The PDK used here is IHP SG13G2 with a modified .lib file: the timing, capacitance and power values were changed, while the .lef, .gds and wire RC files are unchanged. All results below are for the modified .lib, and differ from what the original PDK gives.

`config.mk`:
```
export PLATFORM = ihp-sg13g2
export DESIGN_NAME = seg7_rx_decoder
export DESIGN_NICKNAME = d
export VERILOG_FILES = /design/src/rtl/seg7_pkg.sv /design/src/rtl/seg7_sync_filter.sv /design/src/rtl/seg7_rx_decoder.sv
export SDC_FILE = /design/constraint.sdc
export NUM_CORES = 1
export LEC_CHECK = 0
export ABC_CLOCK_PERIOD_IN_PS = 1350
export BUFFER_PORTS_ARGS = -buffer_cell sg13g2_buf_2
export CAP_MARGIN = 5
export CORE_ASPECT_RATIO = 0.6
export CORE_MARGIN = 25
export CORE_UTILIZATION = 29
export CTS_CLUSTER_SIZE = 8
export DETAILED_ROUTE_END_ITERATION = 8
export LIB_FILES = /design/modified/sg13g2_stdcell_typ_1p20V_25C.lib
export PLACE_DENSITY = 0.43
export RECOVER_POWER = 50
export SLEW_MARGIN = 0
export SYNTH_ARGS = -nofsm -noshare
export SYNTH_HDL_FRONTEND = slang
export SYNTH_SLANG_ARGS = --single-unit
```
`constraint.sdc`:
```
create_clock -name clk -period 1.35 [get_ports clk]
set_input_delay 0.135 -clock clk [delete_from_list [all_inputs] [get_ports clk]]
set_output_delay 0.135 -clock clk [all_outputs]
set_load 0.05 [all_outputs]
```
`src/rtl/seg7_pkg.sv`:
```
// Shared 7-segment definitions: segment bit positions, glyph table,
// receive FSM state type and the pattern-to-hex decode function.
// Glyph patterns are active-low over segments {a,b,c,d,e,f,g}.
package seg7_pkg;

  // Bit positions of each segment on the 8-bit bus
  localparam int SEG_A  = 7;
  localparam int SEG_B  = 6;
  localparam int SEG_C  = 5;
  localparam int SEG_D  = 4;
  localparam int SEG_E  = 3;
  localparam int SEG_F  = 2;
  localparam int SEG_G  = 1;
  localparam int SEG_DP = 0;

  localparam logic [6:0] SEG_GLYPH_0 = 7'b0000001;
  localparam logic [6:0] SEG_GLYPH_1 = 7'b1001111;
  localparam logic [6:0] SEG_GLYPH_2 = 7'b0010010;
  localparam logic [6:0] SEG_GLYPH_3 = 7'b0000110;
  localparam logic [6:0] SEG_GLYPH_4 = 7'b1001100;
  localparam logic [6:0] SEG_GLYPH_5 = 7'b0100100;
  localparam logic [6:0] SEG_GLYPH_6 = 7'b0100000;
  localparam logic [6:0] SEG_GLYPH_7 = 7'b0001111;
  localparam logic [6:0] SEG_GLYPH_8 = 7'b0000000;
  localparam logic [6:0] SEG_GLYPH_9 = 7'b0000100;
  localparam logic [6:0] SEG_GLYPH_A = 7'b0001000;
  localparam logic [6:0] SEG_GLYPH_B = 7'b1100000;
  localparam logic [6:0] SEG_GLYPH_C = 7'b0110001;
  localparam logic [6:0] SEG_GLYPH_D = 7'b1000010;
  localparam logic [6:0] SEG_GLYPH_E = 7'b0110000;
  localparam logic [6:0] SEG_GLYPH_F = 7'b0111000;
  // Encoder's "invalid input" glyph; deliberately not decodable
  localparam logic [6:0] SEG_GLYPH_X = 7'b1001000;

  typedef enum logic [0:0] {
    ST_WAIT    = 1'b0,
    ST_SETTLED = 1'b1
  } state_t;

  // Returns {match, hex}; match=0 for any pattern outside the 0..F glyphs
  function automatic logic [4:0] seg7_decode(input logic [6:0] pat);
    logic [4:0] r;
    r = 5'b0;
    case (pat)
      SEG_GLYPH_0: r = {1'b1, 4'h0};
      SEG_GLYPH_1: r = {1'b1, 4'h1};
      SEG_GLYPH_2: r = {1'b1, 4'h2};
      SEG_GLYPH_3: r = {1'b1, 4'h3};
      SEG_GLYPH_4: r = {1'b1, 4'h4};
      SEG_GLYPH_5: r = {1'b1, 4'h5};
      SEG_GLYPH_6: r = {1'b1, 4'h6};
      SEG_GLYPH_7: r = {1'b1, 4'h7};
      SEG_GLYPH_8: r = {1'b1, 4'h8};
      SEG_GLYPH_9: r = {1'b1, 4'h9};
      SEG_GLYPH_A: r = {1'b1, 4'hA};
      SEG_GLYPH_B: r = {1'b1, 4'hB};
      SEG_GLYPH_C: r = {1'b1, 4'hC};
      SEG_GLYPH_D: r = {1'b1, 4'hD};
      SEG_GLYPH_E: r = {1'b1, 4'hE};
      SEG_GLYPH_F: r = {1'b1, 4'hF};
      default:     r = 5'b0;
    endcase
    return r;
  endfunction

endpackage

```
`src/rtl/seg7_sync_filter.sv`:
```
// Two-flop synchroniser plus stability counter for the segment bus.
// stable is high while the synchronised sample has been unchanged for
// STABLE_CYCLES consecutive samples; changed flags a new sample value.
module seg7_sync_filter
  import seg7_pkg::*;
#(
  parameter int STABLE_CYCLES = 16
) (
  input  logic       clk,
  input  logic       rst_n,
  input  logic [7:0] seg_in,
  output logic [7:0] sample,
  output logic       stable,
  output logic       changed
);

  localparam logic [7:0] CNT_MAX = 8'(STABLE_CYCLES - 1);

  logic [7:0] sync1;
  logic [7:0] sync2;
  logic [7:0] prev;
  logic [7:0] cnt;

  assign sample  = sync2;
  assign changed = (sync2 != prev);
  assign stable  = !changed && (cnt == CNT_MAX);

  // Synchronise the bus (idle = all segments off) and track sample history
  always_ff @(posedge clk) begin
    if (!rst_n) begin
      sync1 <= 8'hFF;
      sync2 <= 8'hFF;
      prev  <= 8'hFF;
    end else begin
      sync1 <= seg_in;
      sync2 <= sync1;
      prev  <= sync2;
    end
  end

  // Count consecutive identical samples, saturating at STABLE_CYCLES-1
  always_ff @(posedge clk) begin
    if (!rst_n) begin
      cnt <= 8'd0;
    end else if (changed) begin
      cnt <= 8'd0;
    end else if (cnt != CNT_MAX) begin
      cnt <= cnt + 8'd1;
    end
  end

endmodule

```
`src/rtl/seg7_rx_decoder.sv`:
```
// Segment-bus receiver: synchronise/debounce, decode settled patterns to
// hex and deliver them through a valid/ready holding register.
// Optional saturating error counter enabled by SEG7_RX_ERRCNT_EN.
//
// Handshake: out_valid rises when a new value is loaded and stays high,
// with hex_out/dp_out stable, until an edge where out_valid & out_ready;
// out_ready is ignored while out_valid=0. A load on the same edge as a
// handshake wins; a load over an undelivered value fires ovr_pulse.
module seg7_rx_decoder
  import seg7_pkg::*;
#(
  parameter int STABLE_CYCLES = 16
) (
  input  logic       clk,
  input  logic       rst_n,
  input  logic [7:0] seg_in,
  output logic [3:0] hex_out,
  output logic       dp_out,
  output logic       out_valid,
  input  logic       out_ready,
  output logic       err_pulse,
  output logic       ovr_pulse,
  output state_t     fsm_state
`ifdef SEG7_RX_ERRCNT_EN
  ,
  output logic [7:0] err_count
`endif
);

  logic [7:0] sample;
  logic       stable;
  logic       changed;
  state_t     state;
  logic       have_last;
  logic [4:0] dec;
  logic       dec_dp;
  logic       settle_event;
  logic       is_new;
  logic       bad_glyph;
  logic       load;

  seg7_sync_filter #(
    .STABLE_CYCLES(STABLE_CYCLES)
  ) u_filter (
    .clk    (clk),
    .rst_n  (rst_n),
    .seg_in (seg_in),
    .sample (sample),
    .stable (stable),
    .changed(changed)
  );

  assign dec          = seg7_decode(sample[SEG_A:SEG_G]);
  assign dec_dp       = ~sample[SEG_DP];
  assign settle_event = (state == ST_WAIT) && stable;
  // hex_out/dp_out always mirror the last loaded value once have_last is set
  assign is_new       = !have_last || (dec[3:0] != hex_out) || (dec_dp != dp_out);
  assign bad_glyph    = settle_event && !dec[4];
  assign load         = settle_event && dec[4] && is_new;
  assign fsm_state    = state;

  // FSM plus registered delivery outputs and event pulses
  always_ff @(posedge clk) begin
    if (!rst_n) begin
      state     <= ST_WAIT;
      hex_out   <= 4'h0;
      dp_out    <= 1'b0;
      out_valid <= 1'b0;
      have_last <= 1'b0;
      err_pulse <= 1'b0;
      ovr_pulse <= 1'b0;
    end else begin
      err_pulse <= bad_glyph;
      ovr_pulse <= load && out_valid && !out_ready;
      case (state)
        ST_WAIT:    if (stable)  state <= ST_SETTLED;
        ST_SETTLED: if (changed) state <= ST_WAIT;
        default:                 state <= ST_WAIT;
      endcase
      if (load) begin
        hex_out   <= dec[3:0];
        dp_out    <= dec_dp;
        out_valid <= 1'b1;
        have_last <= 1'b1;
      end else if (out_valid && out_ready) begin
        out_valid <= 1'b0;
      end
    end
  end

`ifdef SEG7_RX_ERRCNT_EN
  // Saturating count of illegal settled patterns, cleared only by reset
  always_ff @(posedge clk) begin
    if (!rst_n) begin
      err_count <= 8'd0;
    end else if (bad_glyph && (err_count != 8'hFF)) begin
      err_count <= err_count + 8'd1;
    end
  end
`endif

endmodule
```
`ihp-sg13g2_excerpts/config.mk`:
```
# From ihp-sg13g2/config.mk (excerpt)
# The design's config.mk overrides what is set with ?=.
export DONT_USE_CELLS += \
sg13g2_lgcp_1 \
sg13g2_sighold \
sg13g2_slgcp_1 \
sg13g2_dfrbp_2
export IO_PLACER_V ?= Metal2
export IO_PLACER_H ?= Metal3
export MIN_ROUTING_LAYER    ?= Metal2
export MAX_ROUTING_LAYER    ?= Metal5
```
`ihp-sg13g2_excerpts/tech.lef`:
```
# From ihp-sg13g2/lef/sg13g2_tech.lef (excerpt)
LAYER Metal1
  TYPE ROUTING ;
  DIRECTION HORIZONTAL ;
  PITCH 0.42 ;
  WIDTH 0.16 ;
END Metal1
LAYER Metal2
  TYPE ROUTING ;
  DIRECTION VERTICAL ;
  PITCH 0.48 ;
  WIDTH 0.20 ;
END Metal2
LAYER Metal3
  TYPE ROUTING ;
  DIRECTION HORIZONTAL ;
  PITCH 0.42 ;
  WIDTH 0.20 ;
END Metal3
LAYER Metal4
  TYPE ROUTING ;
  DIRECTION VERTICAL ;
  PITCH 0.48 ;
  WIDTH 0.20 ;
END Metal4
LAYER Metal5
  TYPE ROUTING ;
  DIRECTION HORIZONTAL ;
  PITCH 0.42 ;
  WIDTH 0.20 ;
END Metal5
# From ihp-sg13g2/lef/sg13g2_stdcell.lef (excerpt)
SITE CoreSite
  CLASS CORE ;
  SIZE 0.48 BY 3.78 ;
END CoreSite
```
`ihp-sg13g2_excerpts/setRC.tcl`:
```
# From ihp-sg13g2/setRC.tcl (excerpt)
# Resistance in kohm and capacitance in pF, per um of wire. Final timing uses extracted values instead.
set_layer_rc -layer Metal2 -resistance 2.53519E-03 -capacitance 1.69121E-04
set_layer_rc -layer Metal3 -resistance 1.54329E-03 -capacitance 1.82832E-04
set_layer_rc -layer Metal4 -resistance 6.31424E-04 -capacitance 1.66454E-04
set_layer_rc -layer Metal5 -resistance 6.84051E-04 -capacitance 8.57431E-05
set_wire_rc -signal -resistance 2.07259E-03 -capacitance 1.73072E-04
set_wire_rc -clock -resistance 2.48603E-03 -capacitance 1.44812E-04
```
`ihp-sg13g2_excerpts/modified/cells.lib`:
```
/* Modified .lib (not the original IHP SG13G2 values) */
/* Excerpt of the modified library that the flow read. It holds, for a selection of cell families,
   the type with the most total area after synthesis of the first run. It also covers part of the
   worst setup path after synthesis of the first run. Delay tables are given for some arcs of that
   path, cut to the rows and columns near its slews and loads. Where several tables fit an arc's
   edges, the slowest sets its delay; tables that set no delay on this path are left out. Further
   tables are examples, with their first few index points only. Other cells, attributes and tables
   are omitted. */
/* /design/modified/sg13g2_stdcell_typ_1p20V_25C.lib (modified) */
library (sg13g2_stdcell_typ_1p20V_25C) {
  delay_model : table_lookup;
  capacitive_load_unit (1,pf);
  leakage_power_unit : "1pW";
  time_unit : "1ns";
  voltage_unit : "1V";
  nom_voltage : 1.2;
  power_lut_template (POWER_7x7ds1) {
    variable_1 : input_transition_time;
    variable_2 : total_output_net_capacitance;
  }
  lu_table_template (TIMING_DELAY_7x7ds1) {
    variable_1 : input_net_transition;
    variable_2 : total_output_net_capacitance;
  }
  power_lut_template (passive_POWER_7x1ds1) {
    variable_1 : input_transition_time;
  }
  cell (sg13g2_a21oi_1) {
    area : 9.072;
    cell_leakage_power : 92.7264;
    pin (Y) {
      direction : "output";
      function : "!((A1*A2)+B1)";
    }
    pin (A1) {
      direction : "input";
      capacitance : 0.00265225;
    }
    pin (A2) {
      direction : "input";
      capacitance : 0.00268355;
    }
    pin (B1) {
      direction : "input";
      capacitance : 0.0025329;
    }
  }
  cell (sg13g2_a221oi_1) {
    area : 14.5152;
    pin (Y) {
      direction : "output";
      function : "!((A1*A2)+(B1*B2)+C1)";
      timing () {
        related_pin : "C1";
        timing_sense : negative_unate;
        timing_type : combinational;
        when : "(!A1 * !A2 * B1 * !B2)";
        cell_rise (TIMING_DELAY_7x7ds1) {
          index_1 ("0.0186, 0.0966");
          index_2 ("0.001, 0.0234");
          values ( \
            "0.0334595, 0.125337", \
            "0.0490784, 0.143099" \
          );
        }
      }
    }
    pin (A1) {
      direction : "input";
      capacitance : 0.00261056;
    }
    pin (A2) {
      direction : "input";
      capacitance : 0.00264217;
    }
    pin (B1) {
      direction : "input";
      capacitance : 0.00257359;
    }
    pin (B2) {
      direction : "input";
      capacitance : 0.00265812;
    }
    pin (C1) {
      direction : "input";
      capacitance : 0.00251319;
    }
  }
  cell (sg13g2_and2_1) {
    area : 9.072;
    cell_leakage_power : 167.884;
    pin (X) {
      direction : "output";
      function : "(A*B)";
      timing () {
        related_pin : "B";
        timing_sense : positive_unate;
        timing_type : combinational;
        cell_fall (TIMING_DELAY_7x7ds1) {
          index_1 ("0.0186, 0.0966");
          index_2 ("0.001, 0.0234");
          values ( \
            "0.0473125, 0.090833", \
            "0.0749717, 0.119363" \
          );
        }
      }
    }
    pin (A) {
      direction : "input";
      capacitance : 0.00254256;
    }
    pin (B) {
      direction : "input";
      capacitance : 0.00253612;
    }
  }
  cell (sg13g2_buf_1) {
    area : 7.2576;
    cell_leakage_power : 81.6346;
    pin (X) {
      direction : "output";
      function : "A";
    }
    pin (A) {
      direction : "input";
      capacitance : 0.00244446;
    }
  }
  cell (sg13g2_buf_8) {
    area : 23.5872;
    pin (X) {
      direction : "output";
      function : "A";
      timing () {
        related_pin : "A";
        timing_sense : positive_unate;
        timing_type : combinational;
        cell_fall (TIMING_DELAY_7x7ds1) {
          index_1 ("0.0186, 0.0966, 0.174");
          index_2 ("0.001, 0.1872");
          values ( \
            "0.0346724, 0.0707212", \
            "0.0551089, 0.0918231", \
            "0.0687154, 0.10662" \
          );
        }
      }
    }
    pin (A) {
      direction : "input";
      capacitance : 0.00925104;
    }
  }
  cell (sg13g2_dfrbpq_1) {
    area : 48.9888;
    cell_leakage_power : 627.935;
    pin (Q) {
      direction : "output";
      function : "IQ";
      timing () {
        related_pin : "CLK";
        timing_sense : non_unate;
        timing_type : rising_edge;
        cell_fall (TIMING_DELAY_7x7ds1) {
          index_1 ("0.0186, 0.0966, 0.174");
          index_2 ("0.001, 0.0234, 0.039");
          values ( \
            "0.137314, 0.186115, 0.216921", \
            "0.170786, 0.219699, 0.250627", \
            "0.193288, 0.242175, 0.273069" \
          );
        }
      }
    }
    pin (CLK) {
      direction : "input";
      capacitance : 0.00335131;
      internal_power () {
        rise_power (passive_POWER_7x1ds1) {
          index_1 ("0.0186, 0.0966");
          values ( \
            "0.0123724, 0.0119398" \
          );
        }
      }
    }
    pin (D) {
      direction : "input";
      capacitance : 0.00171774;
    }
    pin (RESET_B) {
      direction : "input";
      capacitance : 0.00615486;
    }
    ff (IQ,IQN) {
      clear : "RESET_B'";
      clocked_on : "CLK";
      next_state : "D";
    }
  }
  cell (sg13g2_inv_1) {
    area : 5.4432;
    cell_leakage_power : 54.8128;
    pin (Y) {
      direction : "output";
      function : "!(A)";
      timing () {
        related_pin : "A";
        timing_sense : negative_unate;
        timing_type : combinational;
        cell_rise (TIMING_DELAY_7x7ds1) {
          index_1 ("0.0186, 0.0966, 0.174");
          index_2 ("0.001, 0.0234, 0.039");
          values ( \
            "0.0158348, 0.0653706, 0.0986655", \
            "0.0306717, 0.0980818, 0.132703", \
            "0.0380837, 0.123993, 0.162652" \
          );
        }
      }
    }
    pin (A) {
      direction : "input";
      capacitance : 0.00344094;
    }
  }
  cell (sg13g2_mux2_1) {
    area : 18.144;
    cell_leakage_power : 140.413;
    pin (X) {
      direction : "output";
      function : "(!S*A0)+(S*A1)";
      timing () {
        related_pin : "S";
        timing_sense : negative_unate;
        timing_type : combinational;
        when : "(A0 * !A1)";
        cell_fall (TIMING_DELAY_7x7ds1) {
          index_1 ("0.0186, 0.0966");
          index_2 ("0.001, 0.0234, 0.039");
          values ( \
            "0.0734617, 0.108483, 0.12763", \
            "0.0911558, 0.126138, 0.14535" \
          );
        }
      }
    }
    pin (A0) {
      direction : "input";
      capacitance : 0.00344788;
    }
    pin (A1) {
      direction : "input";
      capacitance : 0.00357692;
    }
    pin (S) {
      direction : "input";
      capacitance : 0.00626238;
    }
  }
  cell (sg13g2_nand2b_1) {
    area : 9.072;
    cell_leakage_power : 92.605;
    pin (Y) {
      direction : "output";
      function : "!(!A_N*B)";
      timing () {
        related_pin : "A_N";
        timing_sense : positive_unate;
        timing_type : combinational;
        cell_rise (TIMING_DELAY_7x7ds1) {
          index_1 ("0.0966, 0.174");
          index_2 ("0.001, 0.0234");
          values ( \
            "0.0461382, 0.0818019", \
            "0.0574965, 0.0934864" \
          );
        }
      }
      internal_power () {
        related_pin : "B";
        rise_power (POWER_7x7ds1) {
          index_1 ("0.0186, 0.0966");
          index_2 ("0.001, 0.0234");
          values ( \
            "0.00193523, 0.00208026", \
            "0.00179819, 0.00195532" \
          );
        }
      }
    }
    pin (A_N) {
      direction : "input";
      capacitance : 0.00219734;
    }
    pin (B) {
      direction : "input";
      capacitance : 0.00296486;
    }
  }
  cell (sg13g2_nor2_1) {
    area : 7.2576;
    cell_leakage_power : 93.7036;
    pin (Y) {
      direction : "output";
      function : "!(A+B)";
      timing () {
        related_pin : "A";
        timing_sense : negative_unate;
        timing_type : combinational;
        cell_rise (TIMING_DELAY_7x7ds1) {
          index_1 ("0.0186, 0.0966, 0.174");
          index_2 ("0.001, 0.0234, 0.039");
          values ( \
            "0.020974, 0.0864585, 0.131348", \
            "0.0328053, 0.10202, 0.147061", \
            "0.039234, 0.115598, 0.161213" \
          );
        }
      }
      internal_power () {
        related_pin : "B";
        rise_power (POWER_7x7ds1) {
          index_1 ("0.0186, 0.0966, 0.174");
          index_2 ("0.001, 0.0234, 0.039");
          values ( \
            "0.00154586, 0.001835, 0.00183673", \
            "0.00148813, 0.00165971, 0.00168429", \
            "0.00159477, 0.0016444, 0.00165758" \
          );
        }
      }
    }
    pin (A) {
      direction : "input";
      capacitance : 0.00252376;
    }
    pin (B) {
      direction : "input";
      capacitance : 0.00242282;
    }
  }
  cell (sg13g2_o21ai_1) {
    area : 9.072;
    cell_leakage_power : 129.173;
    pin (Y) {
      direction : "output";
      function : "!((A1+A2)*B1)";
      timing () {
        related_pin : "A1";
        timing_sense : negative_unate;
        timing_type : combinational;
        cell_rise (TIMING_DELAY_7x7ds1) {
          index_1 ("0.0186, 0.0966");
          index_2 ("0.001, 0.0234, 0.039");
          values ( \
            "0.0347576, 0.116286, 0.172112", \
            "0.0495811, 0.133137, 0.189109" \
          );
        }
      }
    }
    pin (A1) {
      direction : "input";
      capacitance : 0.00343898;
    }
    pin (A2) {
      direction : "input";
      capacitance : 0.00340741;
    }
    pin (B1) {
      direction : "input";
      capacitance : 0.00327382;
    }
  }
  cell (sg13g2_or4_1) {
    area : 14.5152;
    cell_leakage_power : 120.386;
    pin (X) {
      direction : "output";
      function : "(A+B+C+D)";
      timing () {
        related_pin : "B";
        timing_sense : positive_unate;
        timing_type : combinational;
        cell_fall (TIMING_DELAY_7x7ds1) {
          index_1 ("0.0186, 0.0966, 0.174");
          index_2 ("0.001, 0.0234");
          values ( \
            "0.130554, 0.193146", \
            "0.149653, 0.212358", \
            "0.163913, 0.227057" \
          );
        }
      }
    }
    pin (A) {
      direction : "input";
      capacitance : 0.00227731;
    }
    pin (B) {
      direction : "input";
      capacitance : 0.00219749;
    }
    pin (C) {
      direction : "input";
      capacitance : 0.00216866;
    }
    pin (D) {
      direction : "input";
      capacitance : 0.00209642;
    }
  }
  cell (sg13g2_tiehi) {
    area : 7.2576;
    cell_leakage_power : 48.7755;
    pin (L_HI) {
      direction : "output";
      function : "1";
    }
  }
  cell (sg13g2_xnor2_1) {
    area : 14.5152;
    cell_leakage_power : 167.5;
    pin (Y) {
      direction : "output";
      function : "!(A^B)";
      timing () {
        related_pin : "A";
        timing_sense : non_unate;
        timing_type : combinational;
        cell_rise (TIMING_DELAY_7x7ds1) {
          index_1 ("0.0186, 0.0966");
          index_2 ("0.001, 0.0234");
          values ( \
            "0.0429729, 0.147268", \
            "0.0647309, 0.172681" \
          );
        }
      }
    }
    pin (A) {
      direction : "input";
      capacitance : 0.00455365;
    }
    pin (B) {
      direction : "input";
      capacitance : 0.00412153;
    }
  }
}
```
Results with the modified .lib:
Use of the excerpt's cells after synthesis of the first run
{"cell_type": "dfrbpq_1", "count": 42, "total_area_um2": 2057.5}
{"cell_type": "nand2b_1", "count": 32, "total_area_um2": 290.3}
{"cell_type": "nor2_1", "count": 21, "total_area_um2": 152.4}
{"cell_type": "xnor2_1", "count": 8, "total_area_um2": 116.1}
{"cell_type": "a21oi_1", "count": 10, "total_area_um2": 90.7}
{"cell_type": "mux2_1", "count": 4, "total_area_um2": 72.6}
{"cell_type": "and2_1", "count": 7, "total_area_um2": 63.5}
{"cell_type": "o21ai_1", "count": 7, "total_area_um2": 63.5}
{"cell_type": "a221oi_1", "count": 4, "total_area_um2": 58.1}
{"cell_type": "buf_1", "count": 7, "total_area_um2": 50.8}
{"cell_type": "inv_1", "count": 6, "total_area_um2": 32.7}
{"cell_type": "or4_1", "count": 2, "total_area_um2": 29.0}
{"cell_type": "buf_8", "count": 1, "total_area_um2": 23.6}
{"cell_type": "tiehi", "count": 1, "total_area_um2": 7.3}
{"cell_type": "types not in the excerpt (18)", "count": 70, "total_area_um2": 722.0}
{"cell_type": "all cells", "count": 222, "total_area_um2": 3830.1}

Slew, load and delay along the worst setup path after synthesis of the first run
Ideal clock, no wire load.
{"block": "synth_path_start", "path_kind": "register to register", "launch_clk_at_ns": 0.0000}
{"cell_type": "dfrbpq_1", "arc": "CLK->Q", "edge_in_out": "rise->fall", "in_slew_ns": 0.0000, "fanout": 1, "load_pF": 0.0091, "cell_delay_ns": 0.1470}
{"cell_type": "buf_8", "arc": "A->X", "edge_in_out": "fall->fall", "in_slew_ns": 0.0336, "fanout": 10, "load_pF": 0.0298, "cell_delay_ns": 0.0442}
{"cell_type": "and2_1", "arc": "B->X", "edge_in_out": "fall->fall", "in_slew_ns": 0.0149, "fanout": 3, "load_pF": 0.0085, "cell_delay_ns": 0.0606}
{"cell_type": "and4_1", "arc": "D->X", "edge_in_out": "fall->fall", "in_slew_ns": 0.0286, "fanout": 1, "load_pF": 0.0024, "cell_delay_ns": 0.0651}
{"cell_type": "a221oi_1", "arc": "C1->Y", "edge_in_out": "fall->rise", "in_slew_ns": 0.0177, "fanout": 3, "load_pF": 0.0088, "cell_delay_ns": 0.0654}
{"cell_type": "nand2_1", "arc": "B->Y", "edge_in_out": "rise->fall", "in_slew_ns": 0.0982, "fanout": 2, "load_pF": 0.0044, "cell_delay_ns": 0.0409}
{"cell_type": "or4_1", "arc": "B->X", "edge_in_out": "fall->fall", "in_slew_ns": 0.0252, "fanout": 1, "load_pF": 0.0026, "cell_delay_ns": 0.1366}
{"cell_type": "a221oi_1", "arc": "A2->Y", "edge_in_out": "fall->rise", "in_slew_ns": 0.0298, "fanout": 4, "load_pF": 0.0107, "cell_delay_ns": 0.1153}
{"cell_type": "nand2b_1", "arc": "A_N->Y", "edge_in_out": "rise->rise", "in_slew_ns": 0.1108, "fanout": 2, "load_pF": 0.0090, "cell_delay_ns": 0.0609}
{"cell_type": "mux2_1", "arc": "S->X", "edge_in_out": "rise->fall", "in_slew_ns": 0.0295, "fanout": 1, "load_pF": 0.0017, "cell_delay_ns": 0.0771}
{"block": "synth_path_end", "arrival_ns": 0.8130, "required_time_ns": 1.2462, "setup_slack_ns": 0.4332}

Results with the modified .lib:
==> results of run 1 <==
## kinds of logic (layout without fill, tap and decap cells)
family	count (synthesis)	in the layout
buf+inv	16	55
mux	5	5
xor+xnor	16	16
compound gates	25	25
simple gates	117	117
flops	42	42
other cells	1	42
## power breakdown
group	switching [mW]	internal, mW
Sequential	0.0116	1.85
Clock	0.383	0.625
Combinational	0.0658	0.0473
## layout by cell type (no fill, tap or decap), types with 9 or more instances in the layout
cell      count
a21oi_1      10
buf_1        18
buf_2        16
buf_8         9
dfrbpq_1     42
inv_1        12
nand2_1      16
nand2b_1     32
nor2_1       21
nor3_1        9
tiehi        42
## worst paths after layout
check,startpoint,endpoint,slack (ps),cells after the start
hold / removal,seg_in[0],u_filter.sync1[0]$_SDFF_PN1_,140,2
hold reg to reg,u_filter.sync1[1]$_SDFF_PN1_,u_filter.sample[1]$_SDFF_PN1_,200,1
setup reg to reg,u_filter.sample[1]$_SDFF_PN1_,dp_out$_SDFFE_PN0P_,220,8
setup / recovery,u_filter.sample[1]$_SDFF_PN1_,dp_out$_SDFFE_PN0P_,220,8
## area by class of cell
type / count / area [µm²]
sequential: 42 / 2060
tie: 42 / 305
timing repair buffer: 34 / 276
clock inverter: 6 / 32.7
inverter: 6 / 32.7
multi-input combinational: 163 / 1630
clock buffer: 9 / 212
fill: 852 / 8300
## state kept, by name, summed over array words and instances (netlist names)
signal           cells
dp_out               1
have_last            1
hex_out              4
u_filter.sync1       8
ovr_pulse            1
u_filter.cnt         8
u_filter.prev        8
fsm_state            1
out_valid            1
u_filter.sample      8
err_pulse            1
## layer usage
metal / share of wire / GRT usage / routed length [µm] / up-vias
Metal1: - / - / - / 896
Metal5: 0 / 0 / 0 / -
Metal4: 0.0059 / 0 / 38 / 0
Metal3: 0.54 / 0.0684 / 3500 / 14
Metal2: 0.45 / 0.0695 / 2890 / 697
## worst reg2reg max path, stage delays in order (launching register included)
cell	delay (ps)
dfrbpq_1	260
buf_1	100
nor4_1	30
a221oi_1	150
nand2_1	50
or4_1	140
a221oi_1	150
nand2b_1	70
mux2_1	80
## metrics by stage
step / util / hold slack [ps]
after global routing: 0.354 / 125
after global placement: 0.335 / 202
after floorplan: - / 199
after detailed placement: 0.335 / 201
final: 0.354 / 137
after CTS: 0.354 / 127
==> impl_metrics.toml, run 1 <==
[synth]
netlist_area_mm2 = 0.00383
synth_most_common_cell = "dfrbpq_1"
synth_top_area_cell = "dfrbpq_1"
synth_xor_area_frac = 0.0606
ys_types = 32
synth_common_cells = "dfrbpq_1 (42), nand2b_1 (32), nor2_1 (21), nand2_1 (16), a21oi_1 (10)"
yosys_most_used_dff = "dfrbpq_1"
yosys-mux-area-fraction = 0.0242
synth-compound-area-share = 0.0672
synth_area_leaders = "dfrbpq_1 (54%), nand2b_1 (7.6%), nor2_1 (4.0%), nand2_1 (3.0%), xnor2_1 (3.0%)"
seq_area_frac_synth = 0.537
yosys.area_share.simple = 0.275
syn_area_per_cell_um2 = 17.3
synth_top_area_frac = 0.537
netlist_instances = 222
ys_warn_count = 1
synth_comb_area_leader = "simple AND/OR/NAND/NOR gates"
ys_ff_latch = 42

[floorplan]
dieArea_mm2 = 0.0276
die_y_um = 139
start_util = 0.298
core_area_mm2 = 0.0129
fp.dieW_um = 198
rows = 23
num_io_pins = 20
tap_cells = 0

[sta]
period_share = 0.835
finalMaxSlewViolations = 0
finalCriticalPeriod_ps = 1130
finalSetupViolations = 0
max_clock_freq_mhz = 888
tns_ps = 0
hold_viol = 0
rsz0062_at_grt = "no"
setup_ws_ps = 223
worst_pin_slew_ps = 179
drv_fanout = 0
slew_headroom = 0.929
clock_skew_ps = 4.65

[setup_path]
arrival_ps = 1120
cp_top_family = "compound AO/OA/AOI/OAI gates"
end_kind = "flip-flop"
crit_top_cell = "a221oi_1"
crit_chain = "buf_1 > nor4_1 > a221oi_1 > nand2_1 > or4_1 > a221oi_1 > nand2b_1 > mux2_1"
slowest_stage = "dfrbpq_1"
cp_data_required_time_ps = 1340
path_class = "flip-flop to flip-flop"
max_stage_delay_ps = 260
path_max_fanout = 8
worstSetupStartpointType = "flip-flop"
critPathBufInv = 1

[clock_network]
post-cts-setup-buffers = 0
clk_latency_ps = 90
htree_levels = 3
cts_root_buf = "buf_8"
cts_buffers = 9
clock_path_buffers = 2
tritoncts = "built"
clk_pin_slew_ps = 20
cts_resized = 0
hold_buffers = 0
clock-sinks = 42

[layout]
fin_nets = 309
synthToLayoutAreaGrowth_pct = 18.8
stdcell_count = 302
diodes = 0
layout-drive-gt1-share = 0.0894
final_area_mm2 = 0.00455

[placed_design]
gp_congestion = 0.470
dp_slack_ps = 229
postPlaceCellArea_mm2 = 0.00431
placedCellCount = 287
dp_hpwl_mm = 4.91
port_buffers = 19

[worst_hold_path]
hold_class = "input port to flip-flop"

[drt]
via_count = 1607
drt-pass1-iter-count = 4
dr.first_iter.drc_count = 55
via_per_inst = 5.32
final_antenna_net_count = 0
routed_wirelength_mm = 6.43
wl_per_cell_um = 21.3
drc = 0

[flow_run]
drv_cap = 0

[power]
peakVddDrop_mv = 13.5
total_power_mw = 2.98
powerDensity_mw_per_mm2 = 655
power.leakage_nw = 455

[global_routing]
antenna_found_initial = 0
grt_max_degree = 9
grt_first_pass_wirelength_mm = 10.7
grt_pass1_vias = 1793
grt_usage = 0.0346
gr-total-overflow = 0

[outcome]
status = "finished, final reports clean"
No activity file was read; power rests on OpenSTA's default activity.
==> inputs of run 2 (changes only) <==
--- a/config.mk
+++ b/config.mk
@@ -5,7 +5,8 @@
 export SDC_FILE = /design/constraint.sdc
 export NUM_CORES = 1
 export LEC_CHECK = 0
-export ABC_CLOCK_PERIOD_IN_PS = 1350
+export ABC_AREA = 1
+export ABC_CLOCK_PERIOD_IN_PS = 1160
 export BUFFER_PORTS_ARGS = -buffer_cell sg13g2_buf_2
 export CAP_MARGIN = 5
 export CORE_ASPECT_RATIO = 0.6
==> constraint.sdc (replaced) <==
create_clock -name clk -period 1.16 [get_ports clk]
set_input_delay 0.116 -clock clk [delete_from_list [all_inputs] [get_ports clk]]
set_output_delay 0.116 -clock clk [all_outputs]
set_load 0.05 [all_outputs]
Results with the modified .lib:
==> impl_metrics.toml, run 2 <==
[sta]
drv_fanout = 0
tns_ps = 0
rsz0062_at_grt = "no"
period_share = 0.739
finalSetupViolations = 0
finalMaxSlewViolations = 0
clock_skew_ps = 2.23
slew_headroom = 0.923
finalCriticalPeriod_ps = 857
hold_ws_ps = 98.9
worst_pin_slew_ps = 194
max_clock_freq_mhz = 1170
hold_viol = 0
setup_ws_ps = 303

[setup_path]
end_kind = "flip-flop"
r2r_cells = 13
reg2reg_to = "ovr_pulse$_SDFF_PN0_"
reg2reg_setup_slack_ps = 300
arrival_ps = 850
cp_data_required_time_ps = 1150
path_class = "flip-flop to flip-flop"
worstSetupStartpointType = "flip-flop"
r2r-start = "u_filter.sample[7]$_SDFF_PN1_"
path_max_fanout = 6

[layout]
nFillCells = 805
layout-drive-gt1-share = 0.106
diodes = 0
final_cell_mix = "nor2_1 (48), dfrbpq_1 (42), tiehi (42)"
multi_input_area_mm2 = 0.00151
final_common_cell = "nor2_1"
seq_area_mm2 = 0.00206
stdcell_count = 320
fin_nets = 327
synthToLayoutAreaGrowth_pct = 18.9

[clock_network]
post-cts-setup-buffers = 0
tritoncts = "built"
clock-sinks = 42
cts_buffers = 9
cts_resized = 0
clk_latency_ps = 90
hold_buffers = 0
htree_levels = 3
clock_path_buffers = 2
cts_root_buf = "buf_8"
clk_pin_slew_ps = 20

[placed_design]
gp_congestion = 0.473
dp_slack_ps = 301
port_buffers = 19
dp_hpwl_mm = 5.05
placedCellCount = 305

[synth]
synth_top_area_cell = "dfrbpq_1"
ys_ff_latch = 42
yosys_most_used_dff = "dfrbpq_1"
seq_area_frac_synth = 0.550
syn_area_per_cell_um2 = 15.3
synth_area_leaders = "dfrbpq_1 (55%), nor2_1 (9.3%), nand2_1 (7.2%), nor3_1 (6.3%), nand2b_1 (4.4%)"
synth_most_common_cell = "nor2_1"
ys_warn_count = 1
ys_types = 22
synth_top_area_frac = 0.550
synth_common_cells = "nor2_1 (48), dfrbpq_1 (42), nand2_1 (37), inv_1 (26), nor3_1 (26)"
netlist_instances = 245
netlist_area_mm2 = 0.00374

[power]
peakVddDrop_mv = 4.18
power.leakage_nw = 424
powerDensity_mw_per_mm2 = 770

[floorplan]
num_io_pins = 20
core_area_mm2 = 0.0121
start_util = 0.308
tap_cells = 0
rows = 22
die_y_um = 138
fp.dieW_um = 197
dieArea_mm2 = 0.0271

[flow_run]
drv_cap = 0

[drt]
drc = 0
routed_wirelength_mm = 6.33
wl_per_cell_um = 19.8
dr.first_iter.drc_count = 127
via_per_inst = 5.01
final_antenna_net_count = 0
via_count = 1603
drt-pass1-iter-count = 3

[global_routing]
antenna_found_initial = 0
gr-total-overflow = 0
grt_first_pass_wirelength_mm = 10.4
grt_max_degree = 9
grt_pass1_vias = 1773
grt_usage = 0.0341

[worst_hold_path]
min-delay-start = "out_ready"
whs_path_depth = 2
hold_path_end = "ovr_pulse$_SDFF_PN0_"
hold_class = "input port to flip-flop"

[outcome]
status = "finished, final reports clean"
run 2: changes by cell type after synthesis, sizes merged, moves of 6 or more:
cell,delta
nand2,+24
nor2,+29
nor3,+19
inv,+20
buf,-7
nand2b,-14
and2,-6
run 2: how the worst max path moves through the flow:
stage                                             start                 endpoint  slack [ps]  cells past startpoint
after CTS                  u_filter.cnt[0]$_SDFFE_PP0P_     ovr_pulse$_SDFF_PN0_         300                      9
after detailed placement   u_filter.cnt[0]$_SDFFE_PP0P_     ovr_pulse$_SDFF_PN0_         300                      9
after floorplan            u_filter.cnt[0]$_SDFFE_PP0P_     ovr_pulse$_SDFF_PN0_         440                      9
final                     u_filter.sample[7]$_SDFF_PN1_     ovr_pulse$_SDFF_PN0_         300                     13
after global routing      u_filter.sample[3]$_SDFF_PN1_  hex_out[3]$_SDFFE_PN0P_         190                     13
after global placement     u_filter.cnt[0]$_SDFFE_PP0P_     ovr_pulse$_SDFF_PN0_         300                      9
run 2: kinds of logic after synthesis:
group / after synthesis / share of synthesized area
and+or+nand+nor: 154 / 0.342
xor gates and xnor gates: 11 / 0.0427
buffers and inverters: 29 / 0.0441
AOI/OAI and AO/OA: 8 / 0.0194
other: 1 / 0.00194
DFF: 42 / 0.550
run 2: final cells by class:
cell class	instances	share of cell area
Sequential cell	42	0.462
Multi-Input combinational cell	173	0.340
Tie cell	42	0.0685
Clock buffer	9	0.0477
Timing Repair Buffer	22	0.0424
Inverter	26	0.0318
Clock inverter	6	0.00734
run 2: through the flow:
stage | instance area, µm² | power [mW] | utilization
CTS | 4450 | 3.46 | 0.367
detailed placement | 4210 | 2.28 | 0.347
global route | 4450 | 3.53 | 0.367
floorplan | 4040 | 2.24 | -
finish | 4450 | 3.43 | 0.367
global placement | 4210 | 2.28 | 0.347
run 2: critical path: stages (launching register included):
cell and delay, ps:
dfrbpq_1 220, inv_1 100, nand2_1 40, nor3_1 20, nor2_1 50, nand2_1 40
nor2_1 40, nor2b_1 20, nor2_1 20, nor2_1 20, nor2b_2 50, nor2_2 60
nand2_2 40, nor3_2 30
run 2: where the power goes:
group / total, mW / internal (mW) / switching (mW)
Clock: 1.16 / 0.726 / 0.431
Combinational: 0.101 / 0.0382 / 0.0626
Sequential: 2.17 / 2.15 / 0.0160
run 2: per-layer routing:
layer	wire length, µm	share of wire	vias to the layer above	track usage
Metal1	-	-	904	-
Metal5	0	0	-	0
Metal2	2610	0.41	694	0.0636
Metal3	3690	0.58	5	0.0715
Metal4	28	0.0044	0	0
